File: config.mk
export PLATFORM = asap7
export DESIGN_NAME = iic_eeprom_slave
export DESIGN_NICKNAME = d
export VERILOG_FILES = /design/src/rtl/iic_eeprom_slave.sv
export SDC_FILE = /design/constraint.sdc
export NUM_CORES = 2
export LEC_CHECK = 0
export ABC_AREA = 1
export BUFFER_PORTS_ARGS = -buffer_cell BUFx2_ASAP7_75t_R
export CAP_MARGIN = 20
export CORE_MARGIN = 2
export CORE_UTILIZATION = 50
export CORNER = BC
export CTS_BUF_LIST = BUFx4_ASAP7_75t_R
export DETAILED_ROUTE_END_ITERATION = 8
export PLACE_DENSITY_LB_ADDON = 0.2
export SYNTH_ARGS = -nofsm -noshare
export SYNTH_HDL_FRONTEND = slang
export SYNTH_SLANG_ARGS = --single-unit
File: constraint.sdc
# times in ps, capacitances in fF
create_clock -name clk -period 560 [get_ports clk]
set_input_delay 84 -clock clk [delete_from_list [all_inputs] [get_ports clk]]
set_output_delay 84 -clock clk [all_outputs]
set_load 10 [all_outputs]
File: src/rtl/iic_eeprom_slave.sv
// iic_eeprom_slave: IIC slave that emulates a byte-addressable EEPROM.
// SCL/SDA are oversampled on clk. Storage is an internal register array.
// The slave adds a write-cycle busy window; the device address is NACKed
// while that window runs, so a master can poll for completion.
// Ports:
//   clk, rst_n : system clock, asynchronous active-low reset
//   SCL, SDA_in: IIC bus inputs (asynchronous to clk)
//   WP         : write protect, level-sensitive
//   SDA_out    : data to the open-drain pad logic
//   SDA_oe     : 1 = drive SDA_out onto the bus, 0 = release
//   busy       : high while the internal write cycle runs
module iic_eeprom_slave #(
  parameter logic [6:0]  DEV_ADDR   = 7'h50,
  parameter int unsigned ADDR_BYTES = 1,
  parameter int unsigned MEM_DEPTH  = 256,
  parameter int unsigned PAGE_SIZE  = 8,
  parameter int unsigned HOLD_CLKS  = 10,
  parameter int unsigned TWR_CLKS   = 26'd50_000_000
) (
  input  logic clk,
  input  logic rst_n,
  input  logic SCL,
  input  logic SDA_in,
  input  logic WP,
  output logic SDA_out,
  output logic SDA_oe,
  output logic busy
);

  localparam int unsigned ADDR_W = $clog2(MEM_DEPTH);
  localparam int unsigned HOLD_W = $clog2(HOLD_CLKS + 1);
  localparam int unsigned TWR_W  = $clog2(TWR_CLKS + 1);
  localparam logic [ADDR_W-1:0] PAGE_MASK = ADDR_W'(PAGE_SIZE - 1);

  localparam logic [3:0] S_IDLE      = 4'd0;
  localparam logic [3:0] S_DEV       = 4'd1;
  localparam logic [3:0] S_DEV_ACK   = 4'd2;
  localparam logic [3:0] S_ADDR      = 4'd3;
  localparam logic [3:0] S_ADDR_ACK  = 4'd4;
  localparam logic [3:0] S_WDATA     = 4'd5;
  localparam logic [3:0] S_WDATA_ACK = 4'd6;
  localparam logic [3:0] S_RDATA     = 4'd7;
  localparam logic [3:0] S_RACK      = 4'd8;
  localparam logic [3:0] S_WAIT_STOP = 4'd9;

  logic [2:0]        scl_sr, sda_sr;
  logic [1:0]        wp_sr;
  logic              scl_s, scl_d, sda_s, sda_d, wp_s;
  logic              scl_rise, scl_fall, start_c, stop_c;
  logic [3:0]        state;
  logic [3:0]        bit_cnt;
  logic [7:0]        shreg;
  logic [7:0]        rx_byte;
  logic [ADDR_W-1:0] ptr, addr_acc, ptr_page_next;
  logic              addr_idx;
  logic              written;
  logic [HOLD_W-1:0] hold_cnt;
  logic [TWR_W-1:0]  wr_timer;
  logic              mem_we;
  logic [7:0]        mem [MEM_DEPTH];

  // Index 1 is the synchronised value, index 2 its 1-cycle delayed copy.
  assign scl_s    = scl_sr[1];
  assign scl_d    = scl_sr[2];
  assign sda_s    = sda_sr[1];
  assign sda_d    = sda_sr[2];
  assign wp_s     = wp_sr[1];
  assign scl_rise = scl_s & ~scl_d;
  assign scl_fall = ~scl_s & scl_d;
  assign start_c  = scl_s & scl_d & ~sda_s & sda_d;
  assign stop_c   = scl_s & scl_d & sda_s & ~sda_d;
  assign rx_byte  = {shreg[6:0], sda_s};
  assign busy     = (wr_timer != '0);

  // Page-wrapping increment: only the in-page offset bits advance.
  assign ptr_page_next = (ptr & ~PAGE_MASK) | ((ptr + ADDR_W'(1)) & PAGE_MASK);

  // Data byte is committed on the falling edge that ends its ACK bit.
  assign mem_we = scl_fall & ~start_c & ~stop_c & (state == S_WDATA_ACK) & (bit_cnt == 4'd0);

  always_ff @(posedge clk) begin
    if (mem_we) mem[ptr] <= shreg;
  end

  always_ff @(posedge clk or negedge rst_n) begin
    if (!rst_n) begin
      scl_sr   <= '1;
      sda_sr   <= '1;
      wp_sr    <= '0;
      state    <= S_IDLE;
      bit_cnt  <= '0;
      shreg    <= '0;
      ptr      <= '0;
      addr_acc <= '0;
      addr_idx <= 1'b0;
      written  <= 1'b0;
      hold_cnt <= '0;
      wr_timer <= '0;
      SDA_out  <= 1'b1;
      SDA_oe   <= 1'b0;
    end else begin
      scl_sr <= {scl_sr[1:0], SCL};
      sda_sr <= {sda_sr[1:0], SDA_in};
      wp_sr  <= {wp_sr[0], WP};

      if (wr_timer != '0) wr_timer <= wr_timer - TWR_W'(1);

      if (start_c) begin
        state    <= S_DEV;
        bit_cnt  <= '0;
        addr_idx <= 1'b0;
        hold_cnt <= '0;
        SDA_oe   <= 1'b0;
        SDA_out  <= 1'b1;
      end else if (stop_c) begin
        state    <= S_IDLE;
        bit_cnt  <= '0;
        hold_cnt <= '0;
        SDA_oe   <= 1'b0;
        SDA_out  <= 1'b1;
        if (written) begin
          written  <= 1'b0;
          wr_timer <= TWR_W'(TWR_CLKS);
        end
      end else begin
        // Output update HOLD_CLKS cycles after the SCL falling edge, chosen
        // from the state reached at that falling edge.
        if (hold_cnt != '0) begin
          hold_cnt <= hold_cnt - HOLD_W'(1);
          if (hold_cnt == HOLD_W'(1)) begin
            case (state)
              S_DEV_ACK, S_ADDR_ACK, S_WDATA_ACK: begin
                SDA_oe  <= 1'b1;
                SDA_out <= 1'b0;
              end
              S_RDATA: begin
                SDA_oe  <= 1'b1;
                SDA_out <= shreg[7];
              end
              default: begin
                SDA_oe  <= 1'b0;
                SDA_out <= 1'b1;
              end
            endcase
          end
        end
        if (scl_fall) hold_cnt <= HOLD_W'(HOLD_CLKS);

        // ACK states are entered on the 8th rising edge; the 9th rising edge
        // clears bit_cnt so the following falling edge leaves the state.
        if (scl_rise) begin
          case (state)
            S_DEV: begin
              shreg   <= rx_byte;
              bit_cnt <= bit_cnt + 4'd1;
              if (bit_cnt == 4'd7)
                state <= (rx_byte[7:1] == DEV_ADDR && !busy) ? S_DEV_ACK : S_WAIT_STOP;
            end
            S_ADDR: begin
              shreg   <= rx_byte;
              bit_cnt <= bit_cnt + 4'd1;
              if (bit_cnt == 4'd7) begin
                addr_acc <= ADDR_W'({addr_acc, rx_byte});
                state    <= S_ADDR_ACK;
              end
            end
            S_WDATA: begin
              shreg   <= rx_byte;
              bit_cnt <= bit_cnt + 4'd1;
              if (bit_cnt == 4'd7) state <= wp_s ? S_WAIT_STOP : S_WDATA_ACK;
            end
            S_RDATA: begin
              shreg   <= rx_byte;
              bit_cnt <= bit_cnt + 4'd1;
              if (bit_cnt == 4'd7) begin
                state <= S_RACK;
                ptr   <= ptr + ADDR_W'(1);
              end
            end
            S_DEV_ACK, S_ADDR_ACK, S_WDATA_ACK: bit_cnt <= '0;
            S_RACK: begin
              if (sda_s) state <= S_WAIT_STOP;
              else       bit_cnt <= '0;
            end
            default: ;
          endcase
        end else if (scl_fall && bit_cnt == 4'd0) begin
          case (state)
            S_DEV_ACK: begin
              if (shreg[0]) begin
                state <= S_RDATA;
                shreg <= mem[ptr];
              end else begin
                state <= S_ADDR;
              end
            end
            S_ADDR_ACK: begin
              if (addr_idx == 1'(ADDR_BYTES - 1)) begin
                ptr   <= addr_acc;
                state <= S_WDATA;
              end else begin
                addr_idx <= addr_idx + 1'b1;
                state    <= S_ADDR;
              end
            end
            S_WDATA_ACK: begin
              ptr     <= ptr_page_next;
              written <= 1'b1;
              state   <= S_WDATA;
            end
            S_RACK: begin
              state <= S_RDATA;
              shreg <= mem[ptr];
            end
            default: ;
          endcase
        end
      end
    end
  end

endmodule

[Word level (Yosys, flattened, before mapping)]
Memories as Yosys holds them, arrays and structs flattened.
Index checks and enable logic that the tools add are counted.
Word-level totals
  bits of input ports: 5
  bits in latches: 0
  memory bits (writable): 2048
  flip-flop bits (word level): 74
  ROM bits: 0
  output and inout port bits: 3
  memories: 1
Memory list
  mem: depth 256, width 8, rd ports 1, clocked after memory_dff 0, write ports 1, RTL line 60  | logic [7:0] mem [MEM_DEPTH];
Operators by class
  $lt $le $gt $ge: 0
  equality and inequality tests: 26
  mux-type cells: 61
  bitwise operators: 18
  reductions and logical operators: 32
  $mul: 0
  div/mod/pow operators: 0
  add/subtract/negate cells: 5
  shift-type cells: 0
Operator list (number)
  $mux 26: 4
  $mux 4: 19
  $mux 8: 9
  $pmux 8 s2: 2
  $reduce_bool 26->1: 1
  $sub 26x1->26 const B: 1
  $ne 5x5->1 const B: 5
  $mux 1: 21
  $eq 4x3->1 const B: 5
  $pmux 4 s5: 1
  $pmux 4 s4: 1
  $reduce_bool 3->1: 5
  $pmux 4 s3: 1
  $reduce_bool 4->1: 3
  $and 1x1->1: 11
  $reduce_and 5->1: 2
  $reduce_bool 2->1: 5
  $add 8x1->8 const B: 1
  $eq 4x1->1 const B: 2
  $eq 4x2->1 const B: 2
  $ne 2x1->1 const B: 4
  $ne 8x1->1 const B: 1
  $or 8x3->8: 1
  $reduce_and 4->1: 2
  23 further kinds: 33

[Depth between registers and ports, before layout]
  depth after elaboration: 10
  depth in mapped cells: 14
  gate-level depth less buffers: 11

[Least setup slack after synthesis]
Ideal clock, no wire load.
  kind: register to register
  from: register ptr[6]
  to: memory mem[1][5]
  cell stages (with the launch flop): 10
  path buffers: 3
  path slack: 297.4 ps
  required time: 544.9 ps
  data arrival time: 247.5 ps
  path through: DFFASRHQNx1 AND2x2 BUFx2 AND2x2 AND3x1 BUFx2 NAND2x1 BUFx3 NAND2x1 OA21x2
RTL lines
  start, declared: RTL line 54  | logic [ADDR_W-1:0] ptr, addr_acc, ptr_page_next;
  start signal, assigned: RTL line 177  | ptr <= ptr + ADDR_W'(1);
  start signal, assigned: RTL line 199  | ptr <= addr_acc;
  start signal, assigned: RTL line 207  | ptr <= ptr_page_next;
  end, declared: RTL line 60
No word-level cell before the write port.

[Worst setup path after layout]
  from: register ptr[0]
  to: register shreg[3]
On the way
  word-level cells in the longest chain between the ends: 5
Ends and longest elaborated chain
  $mem_v2 256x8 (*)
  $mux 8: RTL line 190  | if (shreg[0]) begin
  $pmux 8 s2 (*): RTL line 188  | case (state)
  $mux 8 (*): RTL line 187  | end else if (scl_fall && bit_cnt == 4'd0) begin
  $mux 8 (*): RTL line 151  | if (scl_rise) begin
  end signal, assigned: RTL line 154  | shreg <= rx_byte;
  end signal, assigned: RTL line 160  | shreg <= rx_byte;
  end signal, assigned: RTL line 192  | shreg <= mem[ptr];
  end, declared: RTL line 52  | logic [7:0] shreg;
Mark *: on every way between the ends. The rest lies on a longest branch, timed or not. The select of a mux whose other input is x is not followed.
A chain may end at the register's enable or synchronous reset.

==> flow_summary.toml <==
[power_and_ir_drop]
power.density_mw_per_mm2 = 11900
total_power_mw = 19.1
pwr-share-clk_pct = 24.0
power_switching_mw = 7.72
vdd_drop_max_mv = 7.37
swShare_pct = 40.3
p_int_mw = 11.4
p_leak_nw = 1060
power_frac_comb_pct = 45.0
seqPwrFrac_pct = 31.0

[clocking]
cts_tree = "done"
clk_latency_ps = 118
numCtsBuffers = 373
cts_buffer_depth = 4
clk_pin_slew_ps = 14
clockRootBuffer = "BUFx4"
cts_setup_buffers = 0
clock-sinks = 2121
htreeDepth = 5

[sta]
period_needed_ps = 504
hold_viol_final = 0
setup_viol = 0
skew_ps = 9.77
maxSlewViolCount = 95
worstMarginPinSlew_ps = 464
period_share_pct = 90.0
fin_tns_setup_ps = 0
rsz0062_at_grt = "false"
fmax_mhz = 1980
relSlewSlack_pct = -45.0

[final_layout]
drive_gt1_share_pct = 13.7
diodes = 0
area_delta_synth_final_pct = 1.55
nets = 12900

[worst_hold_path]
hold_class = "in2reg"

[worst_setup_path]
cp.required_ps = 664
end_kind = "flop"
crit_type = "reg2reg"
critPathMaxFanout = 160
start_kind = "flop"
worstPathArrival_ps = 608

[drt]
routed_via_density = 7.60
num_vias = 105000
wl_m4_um = 3500
dr_wl_m3_um = 17400
wl_m2_um = 14400
drt_wl_total_um = 36000
avgRoutedWirePerCell_um = 2.61
dr.first_iter.drc_count = 1983
drc = 0
dr.pass1.iters = 4
maxUsedRoutingLayer = "M5"
ant_nets = 0

[global_route]
grt_usage_pct = 11.6
grt_overflow_total = 0
grt_max_degree = 161
first_global_vias = 93300
grt_pass1_wl_um = 53600

[synth]
syn-mean-instance-area_sq_um = 0.120
yosysWarnings = 1
syn_inst = 13300
synth_seq_cells = 2121
synthesis.area_sq_mm = 0.00159
synth_cell_types = 41
yosysSeqAreaShare_pct = 39.3

[place]
port_buffers = 7
hpwl_um = 22300
gp_congestion = 0.580

[die]
start_util_pct = 50.3
core_area_sq_mm = 0.00316
num_rows = 208
die-area_sq_mm = 0.00365
die_w_um = 60.4
ios = 8
dieHeight_um = 60.4

[run_status]
status = "complete, but fails checks"
violations = "slew limit"

[job]
cap_viol_max_count = 0
[placed cells by master, fill, tap and decap left out, types with 2 or more instances in the layout]
cell type	netlist	routed
BUFx16f	0	4
AOI211x1	3	3
OA211x2	4	4
OAI21x1	699	699
INVx2	10	60
AOI21x1	1024	1024
DFFHQNx1	2048	2048
OAI22x1	9	9
AND5x1	2	2
AND2x2	108	107
AND3x1	74	74
AND2x4	10	11
BUFx4	3	572
OR4x2	5	5
BUFx6f	38	52
BUFx2	754	26
NAND2x1	1772	1772
INVx3	2	16
TIEHIx1	1	73
AO32x1	3	3
NAND2x2	13	13
OA21x2	53	53
INVx1	1389	1382
NAND3x1	3	3
BUFx24	0	2
INVx4	0	4
AO21x1	2074	2074
OR2x2	713	713
DFFASRHQNx1	73	73
XOR2x2	3	3
NOR2x2	62	68
OR4x1	5	5
AND4x1	9	9
BUFx3	132	83
NOR2x1	2112	2106
[power by group through the flow]
stage / Combinational (mW) / Sequential [mW] / Clock [mW]
global route: 8.87 / 5.94 / 4.84
finish: 8.61 / 5.94 / 4.59
detailed placement: 8.31 / 6.13 / 0
global placement: 8.33 / 6.13 / 0
floorplan: 6.95 / 6.04 / 0
CTS: 8.32 / 5.94 / 4.63
[worst paths after layout]
path                               startpoint                    to  slack [ps]  depth (start not counted)
max in group asynchronous               rst_n   sda_sr[2]$_DFF_PN1_         469                          5
hold / removal                             WP    wp_sr[0]$_DFF_PN0_          24                          6
setup reg to reg           ptr[0]$_DFFE_PN0P_  shreg[3]$_DFFE_PN0P_          56                         14
hold reg to reg            wp_sr[0]$_DFF_PN0_    wp_sr[1]$_DFF_PN0_          34                          1
setup / recovery           ptr[0]$_DFFE_PN0P_  shreg[3]$_DFFE_PN0P_          56                         14
min in group asynchronous               rst_n    wp_sr[0]$_DFF_PN0_          28                          5
[cells by family (layout without fill, tap and decap cells)]
kind of cell    count (synthesis)  in the layout  synth area share [%]
buf+inv                      2376           2202                  8.82
other cells                     1             73               0.00275
xor+xnor                        4              4                0.0403
compound gates               3870           3870                  24.6
simple gates                 4891           4891                  27.3
flops                        2121           2121                  39.3
[worst max-delay path, cell delays in order (launching register included)]
cell	delay, ps
DFFASRHQNx1	49
BUFx6f	24
BUFx24	24
BUFx24	51
BUFx3	66
OR2x2	30
AOI21x1	10
OAI21x1	10
NAND2x1	14
OAI21x1	13
NAND2x1	22
OAI21x1	18
NAND2x1	20
OAI21x1	9
AOI21x1	10
[layer usage]
metal / track usage, % / vias up
M4: 2.58 / 617
M1: - / 40900
M2: 28.5 / 58000
M3: 23.6 / 5255
M5: 1.68 / 0
M6: 0 / 0
M7: 0 / -
[synthesized netlist by cell type (all sizes together)]
library cell     n  share of area, %
OA211            4             0.029
DFFASRHQN       73               1.7
AOI21         1024               7.5
AND5             2             0.015
XNOR2            1             0.010
OAI21          699               5.1
BUF            974               4.9
AOI22            1            0.0092
AOI211           3             0.033
DFFHQN        2048                38
AO32             3             0.022
OAI22            9             0.083
OR3              1            0.0055
NOR2          2174                12
AND2           118              0.69
NAND2         1785               9.9
OR2            713               3.9
AO21          2074                11
XOR2             3             0.030
AND3            75              0.42
INV           1402               3.9
NAND3            3             0.030
AND4             9             0.058
OR4             10             0.069
OA21            53              0.34
TIEHI            1            0.0028
OR5              1            0.0073
[what timing repair did]
item | 4_1_cts | 5_1_grt
hold buffers | 19 | 0
hold endpoints to repair | 32 | 0
endpoints found under the setup margin | 0 | 0
resized for setup | 0 | 0
[state kept, by name, summed over array words and instances (netlist names), 2 cells and up]
name      cells
addr_acc      8
bit_cnt       4
hold_cnt      4
mem        2048
ptr           8
scl_sr        3
sda_sr        3
shreg         8
state         4
wp_sr         2
wr_timer     26
[final cells by class]
type | count | area, sq um
Clock buffer | 572 | 58.4
Clock inverter | 61 | 3.72
Fill cell | 16500 | 1550
Inverter | 1402 | 61.9
Multi-Input combinational cell | 8765 | 825
Sequential cell | 2121 | 625
Tap cell | 626 | 18.3
Tie cell | 73 | 3.19
Timing Repair Buffer | 167 | 18.9
[metrics by stage]
| step | std cells | hold WS (ps) | utilization (%) | setup slack, ps | cell area (sq um) |
|---|---|---|---|---|---|
| 2_1_floorplan | 13300 | 30.8 | - | 297 | 1590 |
| 3_3_place_gp | 13100 | 35.5 | 49.0 | 99.9 | 1550 |
| 3_5_place_dp | 13100 | 36.0 | 49.0 | 120 | 1550 |
| 4_1_cts | 13800 | 1.03 | 51.0 | 123 | 1610 |
| 5_1_grt | 13800 | 6.71 | 51.0 | 49.6 | 1610 |
| 6_report | 13800 | 23.6 | 51.0 | 55.9 | 1610 |
Power figures use the tool's default switching activity.
